File: src/rtl/drum_pkg.sv
// Shared constants and the per-operand truncation record for the DRUM multiplier.
package drum_pkg;

  localparam int unsigned WIDTH_DEF = 16;
  localparam int unsigned K_DEF     = 6;

  function automatic int unsigned pos_w(input int unsigned w);
    return (w <= 1) ? 1 : $clog2(w);
  endfunction

  localparam int unsigned POS_W = pos_w(WIDTH_DEF);

  typedef struct packed {
    logic [K_DEF-1:0] t;
    logic [POS_W-1:0] s;
    logic             zero;
  } drum_trunc_t;

endpackage

File: src/rtl/drum_trunc.sv
// Converts an operand and its leading-one vector into the DRUM truncated
// mantissa t, shift s and zero flag.
module drum_trunc
  import drum_pkg::*;
#(
  parameter int unsigned WIDTH = WIDTH_DEF,
  parameter int unsigned K     = K_DEF
) (
  input  logic [WIDTH-1:0] x_i,
  input  logic [WIDTH-1:0] onehot_i,
  output drum_trunc_t      res_o
);

  logic [POS_W-1:0] pos;
  logic [WIDTH-1:0] shifted;

  always_comb begin
    pos = '0;
    for (int unsigned i = 0; i < WIDTH; i++) begin
      if (onehot_i[i]) pos = pos | POS_W'(i);
    end
  end

  always_comb begin
    res_o      = '0;
    shifted    = '0;
    res_o.zero = ~|onehot_i;
    if (!res_o.zero) begin
      if (pos <= POS_W'(K - 1)) begin
        res_o.t = x_i[K-1:0];
      end else begin
        // K bits from the leading one downward; forcing the LSB to 1 unbiases the dropped tail.
        res_o.s = pos - POS_W'(K - 1);
        shifted = x_i >> res_o.s;
        res_o.t = shifted[K-1:0] | K'(1);
      end
    end
  end

endmodule

File: src/rtl/lod16.sv
// 16-bit leading-one detector: one-hot flag of the most significant set bit.
module lod16 (
  input  logic [15:0] x_i,
  output logic [15:0] onehot_o
);

  always_comb begin
    onehot_o = '0;
    for (int unsigned i = 0; i < 16; i++) begin
      if (x_i[i]) onehot_o = 16'(1) << i;
    end
  end

endmodule

File: src/rtl/drum_mul_pipe.sv
// Three-stage DRUM approximate unsigned multiplier with valid/ready streaming
// and per-stage bubble collapsing.
module drum_mul_pipe
  import drum_pkg::*;
#(
  parameter int unsigned WIDTH = WIDTH_DEF,
  parameter int unsigned K     = K_DEF
) (
  input  logic               clk,
  input  logic               rst_n,
  input  logic               in_valid,
  output logic               in_ready,
  input  logic [WIDTH-1:0]   a,
  input  logic [WIDTH-1:0]   b,
  output logic               out_valid,
  input  logic               out_ready,
  output logic [2*WIDTH-1:0] product
);

  localparam int unsigned SH_W = POS_W + 1;

  logic v1_q, v2_q, v3_q;
  logic load1, load2, load3;

  logic [WIDTH-1:0] oh_a_d, oh_b_d;
  logic [WIDTH-1:0] a1_q, b1_q, oha1_q, ohb1_q;

  drum_trunc_t tra_d, trb_d, tra_q, trb_q;

  logic [2*WIDTH-1:0] mul_d, prod_d, product_q;
  logic [SH_W-1:0]    shift_d;

  // A stage may load when empty or when its contents move on this cycle.
  assign load3    = !v3_q || out_ready;
  assign load2    = !v2_q || load3;
  assign load1    = !v1_q || load2;
  assign in_ready = load1;

  lod16 u_lod_a (.x_i(a), .onehot_o(oh_a_d));
  lod16 u_lod_b (.x_i(b), .onehot_o(oh_b_d));

  drum_trunc #(.WIDTH(WIDTH), .K(K)) u_trunc_a (
    .x_i(a1_q), .onehot_i(oha1_q), .res_o(tra_d)
  );
  drum_trunc #(.WIDTH(WIDTH), .K(K)) u_trunc_b (
    .x_i(b1_q), .onehot_i(ohb1_q), .res_o(trb_d)
  );

  always_comb begin
    mul_d   = (2*WIDTH)'(tra_q.t) * (2*WIDTH)'(trb_q.t);
    shift_d = SH_W'(tra_q.s) + SH_W'(trb_q.s);
    prod_d  = (tra_q.zero || trb_q.zero) ? '0 : (mul_d << shift_d);
  end

  always_ff @(posedge clk or negedge rst_n) begin
    if (!rst_n) begin
      v1_q      <= 1'b0;
      v2_q      <= 1'b0;
      v3_q      <= 1'b0;
      a1_q      <= '0;
      b1_q      <= '0;
      oha1_q    <= '0;
      ohb1_q    <= '0;
      tra_q     <= '0;
      trb_q     <= '0;
      product_q <= '0;
    end else begin
      if (load1) begin
        v1_q   <= in_valid;
        a1_q   <= a;
        b1_q   <= b;
        oha1_q <= oh_a_d;
        ohb1_q <= oh_b_d;
      end
      if (load2) begin
        v2_q  <= v1_q;
        tra_q <= tra_d;
        trb_q <= trb_d;
      end
      if (load3) begin
        v3_q <= v2_q;
        if (v2_q) product_q <= prod_d;
      end
    end
  end

  assign out_valid = v3_q;
  assign product   = product_q;

endmodule
File: config.mk
export PLATFORM = asap7
export DESIGN_NAME = drum_mul_pipe
export DESIGN_NICKNAME = d
export VERILOG_FILES = /design/src/rtl/drum_pkg.sv /design/src/rtl/drum_trunc.sv /design/src/rtl/lod16.sv /design/src/rtl/drum_mul_pipe.sv
export SDC_FILE = /design/constraint.sdc
export NUM_CORES = 1
export LEC_CHECK = 0
export ABC_AREA = 1
export ABC_CLOCK_PERIOD_IN_PS = 2310
export BUFFER_PORTS_ARGS = -buffer_cell BUFx2_ASAP7_75t_R
export CORE_UTILIZATION = 60
export CORNER = WC
export CTS_CLUSTER_DIAMETER = 5
export DETAILED_ROUTE_END_ITERATION = 7
export GPL_ROUTABILITY_DRIVEN = 0
export PLACE_DENSITY = 0.8
export SETUP_SLACK_MARGIN = 30.0
export SLEW_MARGIN = 25
export SYNTH_ARGS = -nofsm -noshare
export SYNTH_HDL_FRONTEND = slang
export SYNTH_SLANG_ARGS = --single-unit
File: constraint.sdc
# times in ps, capacitances in fF
create_clock -name clk -period 2310 [get_ports clk]
set_input_delay 231 -clock clk [delete_from_list [all_inputs] [get_ports clk]]
set_output_delay 231 -clock clk [all_outputs]
set_load 5 [all_outputs]
==> impl_table.tex, run 1 <==
\begin{tabular}{lr}
\hline
Metric & Value \\
\hline
\multicolumn{2}{l}{\textbf{Outcome}} \\
\quad Status & finished clean \\
\multicolumn{2}{l}{\textbf{STA}} \\
\quad Final Hold Vio Count & 0 \\
\quad Total setup violations reported at the end of the flow & 0 \\
\quad Period utilization & 0.414 \\
\quad Total negative slack for setup checks & 0 ps \\
\quad Max-Slew Margin vs Limit & 0.317 \\
\quad Number of pins exceeding their max-slew limit in the final report & 0 \\
\quad Fin crit period & 956 ps \\
\quad Worst Setup Slack, final & 1354 ps \\
\quad Maximum clock skew at final layout & 10.0 ps \\
\quad Worst-Margin Slew & 218 ps \\
\quad Timing-limited maximum frequency & 1050 MHz \\
\quad Unrepaired setup endpoints after global routing & false \\
\multicolumn{2}{l}{\textbf{Route}} \\
\quad Final routed wire length divided by cell count & 1.76 um \\
\quad Remaining design rule violation count & 0 \\
\quad Count of routing violations after the opening detailed-route iteration & 226 \\
\quad Via-to-Cell Ratio & 7.04 \\
\quad Total wire length & 2410 um \\
\quad ANT nets after route & 0 \\
\quad TritonRoute pass-1 iters & 4 \\
\quad Number of vias in the routed layout & 9652 \\
\multicolumn{2}{l}{\textbf{Layout}} \\
\quad Commonest non-fill, non-tap cells in the layout & 194 x INVx1, 120 x NOR2x1, 119 x DFFASRHQNx1, 119 x TIEHIx1, 98 x OAI21x1 \\
\quad Most common library cell in the layout ignoring fill and taps & INVx1 \\
\quad Antenna cells & 0 \\
\quad Final Net Count & 1300 \\
\quad Layout cell share with drive strength beyond 1 & 0.179 \\
\quad Synth-to-layout area growth & 8.93\% \\
\quad Fill count & 1199 \\
\multicolumn{2}{l}{\textbf{CTS}} \\
\quad Root Driver & BUFx4 \\
\quad CTS H-tree lvls & 4 \\
\quad Number of buffers created by CTS & 17 \\
\quad CTS resizes & 0 \\
\quad Clock tree from TritonCTS & built \\
\quad Source-to-sink clock delay at the later pin of the worst-skew pair & 125 ps \\
\quad Deepest clock path buffer count & 2 \\
\quad Count of buffers added by post-CTS timing repair for setup & 0 \\
\quad Count of clock tree sinks & 119 \\
\quad Clk pin slew, worst setup/hold paths & 23 ps \\
\quad Hold buffer count at CTS & 0 \\
\multicolumn{2}{l}{\textbf{Global routing}} \\
\quad Pin count of the biggest net entering global routing & 78 \\
\quad GRT Total Usage & 0.105 \\
\quad Wire length of the first global-routing pass & 4040 um \\
\quad Vias in the first global route & 8920 \\
\quad GR Overflow Total & 0 \\
\multicolumn{2}{l}{\textbf{Floorplan}} \\
\quad Placement row count & 55 \\
\quad Die Span X & 17.1 um \\
\quad Number of I/O pins & 70 \\
\quad Initial Utilization & 0.612 \\
\quad Core ar. & 223 um2 \\
\quad Die footprint & 292 um2 \\
\quad Die Y-Extent & 17.1 um \\
\multicolumn{2}{l}{\textbf{Yosys}} \\
\quad Synthesis Warnings & 1 \\
\quad Synthesized flop and latch total & 119 \\
\quad Post-Syn Area per Cell & 0.121 um2 \\
\quad Sequential-to-total area share from yosys stat & 0.331 \\
\quad Most area-consuming cells after synthesis & DFFASRHQNx1 33\%, OAI21x1 8.4\%, NOR2x1 7.7\% \\
\quad Yosys top cell area share & 0.331 \\
\quad Netlist Area Pre-Place & 136 um2 \\
\quad Distinct cells, synth & 39 \\
\quad Largest area contributor in the netlist & DFFASRHQNx1 \\
\quad Number of cells produced by synthesis & 1125 \\
\multicolumn{2}{l}{\textbf{Setup path}} \\
\quad Crit path launch type & register \\
\quad Top fanout value on the critical path & 10 \\
\quad Required time at the worst-slack endpoint & 2394 ps \\
\quad Start of the worst register-to-register path & tra\_q[9]\$\_DFFE\_PN0P\_ \\
\quad Reg-to-reg slack, setup & 1354 ps \\
\quad Arrival time at the worst endpoint & 1040 ps \\
\quad Number of cells on the worst reg-to-reg path & 18 \\
\quad Startpoint of the most critical setup path & tra\_q[9]\$\_DFFE\_PN0P\_ \\
\quad Worst Setup Path Type & register to register \\
\quad Endpoint of the worst register-to-register path & product[14]\$\_DFFE\_PN0P\_ \\
\quad Crit. End Element & register \\
\multicolumn{2}{l}{\textbf{Worst hold path}} \\
\quad Number of cells on the worst hold path & 1 \\
\quad Hold/Removal Path Class & register to register \\
\quad Beginning of the worst hold path & product[3]\$\_DFFE\_PN0P\_ \\
\quad Hold Crit Endpoint & product[3]\$\_DFFE\_PN0P\_ \\
\multicolumn{2}{l}{\textbf{Power}} \\
\quad Power Density & 2040 nW/um2 \\
\quad Total leakage power & 1.43 uW \\
\quad Sw Pwr & 151 uW \\
\quad Part of the power in the clock network & 0.169 \\
\quad Internal power consumption & 151 uW \\
\quad Combinational power share & 0.636 \\
\quad Power share of the sequential group & 0.195 \\
\quad Fraction of power spent switching nets & 0.497 \\
\quad Worst voltage drop across the vdd grid & 0.000922 V \\
\multicolumn{2}{l}{\textbf{Placement}} \\
\quad Minimum setup slack after placement & 1345 ps \\
\quad Number of port buffers & 69 \\
\quad Detailed-placement wirelength estimate & 1900 um \\
\multicolumn{2}{l}{\textbf{Run}} \\
\quad Number of max-capacitance violations reported & 0 \\
\hline
\end{tabular}
==> cells by family (layout without fill, tap and decap cells) <==
logic type      Yosys count  after routing  synth area share
buf+inv                 294            312             0.122
flops                   119            119             0.331
xor+xnor                 24             24            0.0283
simple gates            321            321             0.217
fa+ha+maj                17             17            0.0249
other cells               1            119          0.000321
compound gates          349            349             0.278
==> area by class of cell <==
class | count | area (um2) | share of cell area
clock buffers | 20 | 3.82 | 0.0257
clock inverters | 12 | 1.34 | 0.00903
inverters | 201 | 8.89 | 0.0599
multi-input cells | 711 | 74.7 | 0.503
flip-flops and latches | 119 | 45.1 | 0.304
well taps | 110 | 3.21 | 0.0216
tie cells | 119 | 5.21 | 0.0350
repair buffers | 79 | 6.33 | 0.0426
==> state kept, by name (all words and copies together), names as in the netlist <==
signal     count
b1_q          16
v1_q           1
trb_q         11
tra_q         11
oha1_q        15
product       32
ohb1_q        15
out_valid      1
a1_q          16
v2_q           1
==> synth_stat cells, drive strengths merged <==
master,instances
AND3,48
OA211,2
DFFASRHQN,119
AOI21,73
BUF,93
NOR2,125
AO32,40
TIEHI,1
NAND2,53
AO22,4
XNOR2,3
OAI21,98
XOR2,21
FA,16
OR2,1
NOR3,3
AOI22,4
OA21,25
AND5,7
NAND3,5
MAJ,1
OR3,15
INV,201
AND2,48
AO221,1
AO21,97
OAI22,5
AND4,16
==> worst max-delay path: stages (launching register included) <==
cell         delay, ps
DFFASRHQNx1        160
NOR2x1              52
FAx1                69
INVx1               31
FAx1                58
INVx1               27
FAx1               104
INVx1               49
FAx1                50
OAI21x1             31
NAND2x1             25
XOR2x2              59
NOR2x1              16
AO21x1              46
NAND2x1             25
OAI21x1             30
OAI21x1             33
AOI21x1             31
OAI21x1             21
==> stage by stage <==
stage / utilization / hold WS [ps] / cells / area (um2) / total power, uW
global placement: 0.640 / 82.3 / 1335 / 143 / 249
floorplan: - / 78.8 / 1243 / 142 / 237
detailed placement: 0.642 / 83.1 / 1337 / 143 / 251
CTS: 0.665 / 82.9 / 1369 / 148 / 303
global route: 0.666 / 86.3 / 1371 / 149 / 316
finish: 0.666 / 82.0 / 1371 / 149 / 303
==> power by group through the flow <==
stage	clock network (uW)	logic, uW	registers, uW
after global placement	0	190	59.6
after global routing	53.4	203	59.8
after CTS	51.6	192	59.0
after floorplan	0	183	53.2
final	51.3	193	59.0
after detailed placement	0	191	59.8
==> per-layer routing <==
metal	vias to the layer above	track usage	wire, um
M7	-	0	0
M6	0	0	0
M4	53	0.0263	244
M5	0	0.0211	49
M1	3755	-	-
M3	535	0.218	1270
M2	5309	0.247	842
==> worst max path at each step <==
stage	to	slack, ps	cells past startpoint
final	product[14]$_DFFE_PN0P_	1354	18
after CTS	product[14]$_DFFE_PN0P_	1342	18
after global placement	product[14]$_DFFE_PN0P_	1362	18
after global routing	product[14]$_DFFE_PN0P_	1302	18
after detailed placement	product[14]$_DFFE_PN0P_	1345	18
after floorplan	product[14]$_DFFE_PN0P_	1451	19
(Power assumes the default switching activity.)
==> run 2, diff against run 1 <==
Settings changed: ABC_CLOCK_PERIOD_IN_PS 2310 to 910.
Clock period 2310 ps to 910 ps, I/O delays scaled along.
==> run 2 against run 1 <==
Effect of this change: clock skew is 0.27 ps lower; final area increased by 4.7%; via count rose by 4.6%; final cell count grew 5.1%; sequential share of layout area shrank 1.4 points; clock-buffer cell count is 2 lower; power grew to 2.7 times the previous value; combinational power increased to 2.8 times the previous value; routed wire length up 8.1%; first-iteration DRC count is 0.88% lower; clock power rose to 2.6 times the previous value; critical endpoint unchanged; largest cell class unchanged.
==> impl_table.tex, run 2 (synthesis results as in run 1) <==
\begin{tabular}{lr}
\hline
Metric & Value \\
\hline
\multicolumn{2}{l}{\textbf{CTS}} \\
\quad Clock tree from TritonCTS & built (unchanged) \\
\quad Clk pin slew, worst setup/hold paths & 24 ps (was 23 ps) \\
\quad Count of clock tree sinks & 119 (unchanged) \\
\quad Source-to-sink clock delay at the later pin of the worst-skew pair & 126 ps (was 125 ps) \\
\quad Root Driver & BUFx4 (unchanged) \\
\quad Deepest clock path buffer count & 2 (unchanged) \\
\quad Number of buffers created by CTS & 17 (unchanged) \\
\quad CTS H-tree lvls & 4 (unchanged) \\
\multicolumn{2}{l}{\textbf{Worst hold path}} \\
\quad Hold/Removal Path Class & input pin to register (was register to register) \\
\multicolumn{2}{l}{\textbf{Run}} \\
\quad Number of max-capacitance violations reported & 0 (unchanged) \\
\multicolumn{2}{l}{\textbf{Route}} \\
\quad Count of routing violations after the opening detailed-route iteration & 224 (was 226) \\
\quad Via-to-Cell Ratio & 7.00 (was 7.04) \\
\quad TritonRoute pass-1 iters & 4 (unchanged) \\
\quad Total wire length & 2600 um (was 2410 um) \\
\quad ANT nets after route & 0 (unchanged) \\
\quad Final routed wire length divided by cell count & 1.80 um (was 1.76 um) \\
\quad Remaining design rule violation count & 0 (unchanged) \\
\quad Number of vias in the routed layout & 10100 (was 9652) \\
\multicolumn{2}{l}{\textbf{Floorplan}} \\
\quad Die Y-Extent & 17.1 um (unchanged) \\
\quad Number of I/O pins & 70 (unchanged) \\
\quad Core ar. & 223 um2 (unchanged) \\
\quad Initial Utilization & 0.612 (unchanged) \\
\quad Die Span X & 17.1 um (unchanged) \\
\quad Die footprint & 292 um2 (unchanged) \\
\quad Placement row count & 55 (unchanged) \\
\multicolumn{2}{l}{\textbf{Layout}} \\
\quad Max reg flops & 32 (unchanged) \\
\quad Final Net Count & 1370 (was 1300) \\
\quad Post-Layout Cell Count & 1441 (was 1371) \\
\quad Post-Route Utilization & 0.698 (was 0.666) \\
\quad Layout cell share with drive strength beyond 1 & 0.230 (was 0.179) \\
\quad Area of all placed cells without fillers & 156 um2 (was 149 um2) \\
\quad Most common library cell in the layout ignoring fill and taps & INVx1 (unchanged) \\
\quad Synth-to-layout area growth & 14.0\% (was 8.93\%) \\
\quad Commonest non-fill, non-tap cells in the layout & 192 x INVx1, 121 x BUFx2, 119 x DFFASRHQNx1, 119 x TIEHIx1, 112 x NOR2x1 (was 194 x INVx1, 120 x NOR2x1, 119 x DFFASRHQNx1, 119 x TIEHIx1, 98 x OAI21x1) \\
\quad Antenna cells & 0 (unchanged) \\
\multicolumn{2}{l}{\textbf{Power}} \\
\quad Power share of the sequential group & 0.168 (was 0.195) \\
\quad Combinational power share & 0.669 (was 0.636) \\
\quad Total leakage power & 1.54 uW (was 1.43 uW) \\
\quad Internal power consumption & 408 uW (was 151 uW) \\
\quad Worst voltage drop across the vdd grid & 0.00220 V (was 0.000922 V) \\
\quad Power Density & 5210 nW/um2 (was 2040 nW/um2) \\
\quad Part of the power in the clock network & 0.163 (was 0.169) \\
\quad Fraction of power spent switching nets & 0.494 (was 0.497) \\
\quad Post-route total power & 811 uW (was 303 uW) \\
\quad Sw Pwr & 401 uW (was 151 uW) \\
\multicolumn{2}{l}{\textbf{Placement}} \\
\quad Number of port buffers & 69 (unchanged) \\
\quad Placed Cells incl. Taps & 1352 (was 1337) \\
\quad Detailed-placement wirelength estimate & 1940 um (was 1900 um) \\
\quad DP Area & 144 um2 (was 143 um2) \\
\multicolumn{2}{l}{\textbf{Setup path}} \\
\quad Crit path launch type & register (unchanged) \\
\quad Top fanout value on the critical path & 3 (was 10) \\
\quad Arrival time at the worst endpoint & 978 ps (was 1040 ps) \\
\quad Worst Setup Path Type & register to register (unchanged) \\
\quad Crit. End Element & register (unchanged) \\
\quad Required time at the worst-slack endpoint & 997 ps (was 2394 ps) \\
\multicolumn{2}{l}{\textbf{STA}} \\
\quad Total negative slack for setup checks & 0 ps (unchanged) \\
\quad Fin crit period & 891 ps (was 956 ps) \\
\quad Final Hold Vio Count & 0 (unchanged) \\
\quad Unrepaired setup endpoints after global routing & true (was false) \\
\quad Period utilization & 0.979 (was 0.414) \\
\quad Worst-Margin Slew & 216 ps (was 218 ps) \\
\quad Max-Slew Margin vs Limit & 0.325 (was 0.317) \\
\quad Number of pins exceeding their max-slew limit in the final report & 0 (unchanged) \\
\quad Maximum clock skew at final layout & 9.74 ps (was 10.0 ps) \\
\quad Timing-limited maximum frequency & 1120 MHz (was 1050 MHz) \\
\quad Total setup violations reported at the end of the flow & 0 (unchanged) \\
\multicolumn{2}{l}{\textbf{Global routing}} \\
\quad GRT Total Usage & 0.110 (was 0.105) \\
\quad Pin count of the biggest net entering global routing & 78 (unchanged) \\
\quad Wire length of the first global-routing pass & 4260 um (was 4040 um) \\
\quad Vias in the first global route & 9361 (was 8920) \\
\quad GR Overflow Total & 0 (unchanged) \\
\multicolumn{2}{l}{\textbf{Outcome}} \\
\quad Status & finished clean (unchanged) \\
\hline
\end{tabular}
[run 2: cell types whose count changed in the layout (fill, tap and decap cells not counted), moves of 3 or more]
cell and delta:
NOR2x1 -8, NOR2x2 +8, BUFx6f +3, BUFx2 +48
BUFx3 +17
[run 2: per-stage QoR]
step / setup WS [ps] / hold WS [ps]
after floorplan: 51.1 / 62.8
after global placement: 2.65 / 83.1
after detailed placement: -15.4 / 84.1
after CTS: 13.0 / 0.0240
after global routing: -10.5 / 6.04
final: 18.9 / 10.5
[run 2: final cells by class]
class,instances,area [um2]
Tap cell,110,3.21
Tie cell,119,5.21
Fill cell,1153,67.4
Inverter,201,8.92
Clock inverter,14,2.04
Clock buffer,18,3.57
Multi-Input combinational cell,711,75.1
Sequential cell,119,45.1
Timing Repair Buffer,149,12.3
[run 2: metal layers]
layer	routed length, um	up-vias	share of wire	GRT usage
M4	261	55	0.10	0.0265
M2	887	5548	0.34	0.251
M3	1410	596	0.54	0.238
M1	-	3895	-	-
M5	42	0	0.016	0.0206
M7	0	-	0	0
M6	0	0	0	0
[run 2: what timing repair did]
item,in CTS,in global routing
gates resized for setup,10,12
setup buffers,20,19
endpoints found under the setup margin,26,26
hold endpoints to repair,8,44
gates cloned,0,0
hold buffers,9,5
pin swaps,25,38
[run 2: power groups by stage]
| stage | Combinational (uW) | Sequential (uW) | Clock (uW) |
|---|---|---|---|
| floorplan | 464 | 135 | 0 |
| global placement | 496 | 141 | 0 |
| global route | 568 | 137 | 137 |
| finish | 542 | 136 | 132 |
| detailed placement | 502 | 141 | 0 |
| CTS | 524 | 137 | 133 |
[run 2: path summary, 6_finish.rpt]
| check | startpoint | end | slack, ps | depth (start not counted) |
|---|---|---|---|---|
| setup / recovery | tra_q[6]$_DFFE_PN0P_ | product[14]$_DFFE_PN0P_ | 19 | 20 |
| hold / removal | a[11] | oha1_q[10]$_DFFE_PN0P_ | 11 | 3 |
| setup reg to reg | tra_q[6]$_DFFE_PN0P_ | product[14]$_DFFE_PN0P_ | 19 | 20 |
| hold reg to reg | product[8]$_DFFE_PN0P_ | product[8]$_DFFE_PN0P_ | 83 | 1 |
| max in group asynchronous | rst_n | ohb1_q[7]$_DFFE_PN0P_ | 776 | 5 |
| min in group asynchronous | rst_n | product[5]$_DFFE_PN0P_ | 11 | 3 |
[run 2: critical path, stage by stage, from the launching register on]
cell and delay (ps):
DFFASRHQNx1 99, BUFx3 43, BUFx6f 28, NOR2x2 14, XOR2x2 42, XOR2x2 54
FAx1 60, INVx1 26, FAx1 67, BUFx3 44, XNOR2x2 60, OAI21x1 21
NAND2x1 25, XOR2x2 59, NOR2x1 16, AO21x1 46, NAND2x1 25, OAI21x1 31
OAI21x1 33, AOI21x1 32, OAI21x1 24
==> run 3, diff against run 2 <==
Settings changed: MAX_ROUTING_LAYER from default to M5.
==> run 3 against run 2 <==
Effect of this change: power is 1.6% lower; utilization decreased by 0.77 points; worst setup slack worse by 3.5 ps; largest power group unchanged; clock skew about the same; global-route usage rose by 3.3 points; maximum frequency down 0.39%.
==> impl_table.tex, run 3 (synthesis results as in run 1) <==
\begin{tabular}{lr}
\hline
Metric & Value \\
\hline
\multicolumn{2}{l}{\textbf{Outcome}} \\
\quad Status & finished clean (unchanged) \\
\multicolumn{2}{l}{\textbf{Route}} \\
\quad Count of routing violations after the opening detailed-route iteration & 238 (was 224) \\
\quad Via-to-Cell Ratio & 6.88 (was 7.00) \\
\quad Number of vias in the routed layout & 9814 (was 10100) \\
\quad ANT nets after route & 0 (unchanged) \\
\quad TritonRoute pass-1 iters & 4 (unchanged) \\
\quad Total wire length & 2510 um (was 2600 um) \\
\quad Remaining design rule violation count & 0 (unchanged) \\
\quad Final routed wire length divided by cell count & 1.76 um (was 1.80 um) \\
\multicolumn{2}{l}{\textbf{Power}} \\
\quad Worst voltage drop across the vdd grid & 0.00240 V (was 0.00220 V) \\
\quad Power Density & 5180 nW/um2 (was 5210 nW/um2) \\
\quad Total leakage power & 1.52 uW (was 1.54 uW) \\
\multicolumn{2}{l}{\textbf{Global routing}} \\
\quad GR Overflow Total & 0 (unchanged) \\
\quad GRT Total Usage & 0.143 (was 0.110) \\
\quad Wire length of the first global-routing pass & 4240 um (was 4260 um) \\
\quad Pin count of the biggest net entering global routing & 78 (unchanged) \\
\quad Vias in the first global route & 9062 (was 9361) \\
\multicolumn{2}{l}{\textbf{Setup path}} \\
\quad Worst stage delay on the critical path & 104 ps (was 99 ps) \\
\quad Most frequent cell on the critical path & NOR2x1 (was OAI21x1) \\
\quad Top fanout value on the critical path & 3 (unchanged) \\
\quad Crit-path cells & BUFx3, NOR2x1, XOR2x2, XOR2x2, FAx1, INVx1, FAx1, INVx1, FAx1, BUFx3, XOR2x2, NOR2x1, AO21x1, NAND2x1, OAI21x1, NOR2x1, OAI21x1, NOR2x1, OAI21x1, NAND2x1 (was BUFx3, BUFx6f, NOR2x2, XOR2x2, XOR2x2, FAx1, INVx1, FAx1, BUFx3, XNOR2x2, OAI21x1, NAND2x1, XOR2x2, NOR2x1, AO21x1, NAND2x1, OAI21x1, OAI21x1, AOI21x1, OAI21x1) \\
\quad Required time at the worst-slack endpoint & 999 ps (was 997 ps) \\
\quad Cell with the biggest individual delay on the critical path & FAx1 (was DFFASRHQNx1) \\
\quad Worst Setup Path Type & register to register (unchanged) \\
\quad Crit path launch type & register (unchanged) \\
\quad Crit. End Element & register (unchanged) \\
\quad Arrival time at the worst endpoint & 984 ps (was 978 ps) \\
\multicolumn{2}{l}{\textbf{CTS}} \\
\quad Source-to-sink clock delay at the later pin of the worst-skew pair & 125 ps (was 126 ps) \\
\quad Number of buffers created by CTS & 17 (unchanged) \\
\quad Root Driver & BUFx4 (unchanged) \\
\quad CTS H-tree lvls & 4 (unchanged) \\
\quad Clock tree from TritonCTS & built (unchanged) \\
\quad Count of clock tree sinks & 119 (unchanged) \\
\quad Deepest clock path buffer count & 2 (unchanged) \\
\quad Clk pin slew, worst setup/hold paths & 22 ps (was 24 ps) \\
\multicolumn{2}{l}{\textbf{Floorplan}} \\
\quad Die Y-Extent & 17.1 um (unchanged) \\
\quad Core ar. & 223 um2 (unchanged) \\
\quad Die Span X & 17.1 um (unchanged) \\
\quad Number of I/O pins & 70 (unchanged) \\
\quad Die footprint & 292 um2 (unchanged) \\
\quad Initial Utilization & 0.612 (unchanged) \\
\quad Placement row count & 55 (unchanged) \\
\multicolumn{2}{l}{\textbf{STA}} \\
\quad Unrepaired setup endpoints after global routing & true (unchanged) \\
\quad Timing-limited maximum frequency & 1120 MHz (about the same) \\
\quad Worst Setup Slack, final & 15.3 ps (was 18.9 ps) \\
\quad Number of pins exceeding their max-slew limit in the final report & 0 (unchanged) \\
\quad Max-Slew Margin vs Limit & 0.350 (was 0.325) \\
\quad Total setup violations reported at the end of the flow & 0 (unchanged) \\
\quad Worst-Margin Slew & 208 ps (was 216 ps) \\
\quad Total negative slack for setup checks & 0 ps (unchanged) \\
\quad Period utilization & 0.983 (was 0.979) \\
\quad Fin crit period & 895 ps (was 891 ps) \\
\quad Worst hold-check slack & 11.4 ps (was 10.5 ps) \\
\quad Maximum clock skew at final layout & 9.71 ps (was 9.74 ps) \\
\quad Final Hold Vio Count & 0 (unchanged) \\
\multicolumn{2}{l}{\textbf{Layout}} \\
\quad Commonest non-fill, non-tap cells in the layout & 193 x INVx1, 119 x DFFASRHQNx1, 119 x TIEHIx1 (was 192 x INVx1, 121 x BUFx2, 119 x DFFASRHQNx1, 119 x TIEHIx1, 112 x NOR2x1) \\
\quad Area of all placed cells without fillers & 154 um2 (was 156 um2) \\
\quad Final Net Count & 1355 (was 1370) \\
\quad Most common library cell in the layout ignoring fill and taps & INVx1 (unchanged) \\
\quad Antenna cells & 0 (unchanged) \\
\quad Max reg flops & 32 (unchanged) \\
\quad Layout cell share with drive strength beyond 1 & 0.217 (was 0.230) \\
\quad Synth-to-layout area growth & 12.8\% (was 14.0\%) \\
\multicolumn{2}{l}{\textbf{Placement}} \\
\quad DP Area & 144 um2 (about the same) \\
\quad Number of port buffers & 69 (unchanged) \\
\quad Minimum setup slack after placement & -7.71 ps (was -15.4 ps) \\
\quad Detailed-placement wirelength estimate & 1920 um (was 1940 um) \\
\multicolumn{2}{l}{\textbf{Worst hold path}} \\
\quad Hold/Removal Path Class & input pin to asynchronous set/reset pin (was input pin to register) \\
\multicolumn{2}{l}{\textbf{Run}} \\
\quad Number of max-capacitance violations reported & 0 (unchanged) \\
\hline
\end{tabular}
-- run 3: cell types whose count changed in the layout (fill, tap and decap cells not counted), moves of 2 or more --
| cell | change |
|---|---|
| BUFx3 | -5 |
| NOR2x2 | -4 |
| NOR2x1 | +4 |
| INVx6 | +2 |
| BUFx2 | -9 |
-- run 3: per-layer routing --
metal,wire length [um],track usage
M7,0,-
M6,0,-
M5,57,0.0250
M4,227,0.0202
M3,1330,0.230
M2,890,0.261
-- run 3: worst paths after layout --
check | startpoint | end | slack, ps | depth (start not counted)
max in group asynchronous | rst_n | ohb1_q[9]$_DFFE_PN0P_ | 758 | 5
min in group clk | a[11] | oha1_q[10]$_DFFE_PN0P_ | 12 | 3
max reg2reg | trb_q[10]$_DFFE_PN0P_ | product[23]$_DFFE_PN0P_ | 15 | 20
min reg2reg | product[8]$_DFFE_PN0P_ | product[8]$_DFFE_PN0P_ | 82 | 1
max | trb_q[10]$_DFFE_PN0P_ | product[23]$_DFFE_PN0P_ | 15 | 20
min | rst_n | product[29]$_DFFE_PN0P_ | 11 | 3
-- run 3: layout make-up --
cell class	instances	area, um2
clock inverters	14	1.84
multi-input cells	711	74.9
repair buffers	134	11.1
clock buffers	18	3.57
fillers	1155	69.1
flip-flops and latches	119	45.1
well taps	110	3.21
tie cells	119	5.21
inverters	201	8.91
-- run 3: repair_timing --
item | 4_1_cts | 5_1_grt
setup buffers | 16 | 8
endpoints found under the hold margin | 9 | 47
pin swaps | 19 | 25
resized for setup | 2 | 9
hold buffers | 10 | 4
endpoints found under the setup margin | 26 | 26
-- run 3: power by group --
group          total, uW  internal, uW  leakage [uW]  switching [uW]
clock                132          71.9        0.0981            59.8
sequential           138           122         0.255            15.3
combinational        528           207          1.16             319
total                797           401          1.52             395
-- run 3: worst max-delay path, delay by kind of cell (launching register included) --
kind / cells / cell delay (ps)
adders and majority gates: 3 / 200
xor gates and xnor gates: 3 / 152
buffers and inverters: 4 / 151
and+or+nand+nor: 6 / 133
AOI/OAI and AO/OA: 4 / 124
DFF: 1 / 99
-- run 3: metrics by stage --
step | power, uW | utilization | instances
after floorplan | 598 | - | 1243
after global placement | 638 | 0.646 | 1352
after detailed placement | 644 | 0.646 | 1352
after CTS | 790 | 0.680 | 1410
after global routing | 832 | 0.690 | 1426
final | 797 | 0.690 | 1426
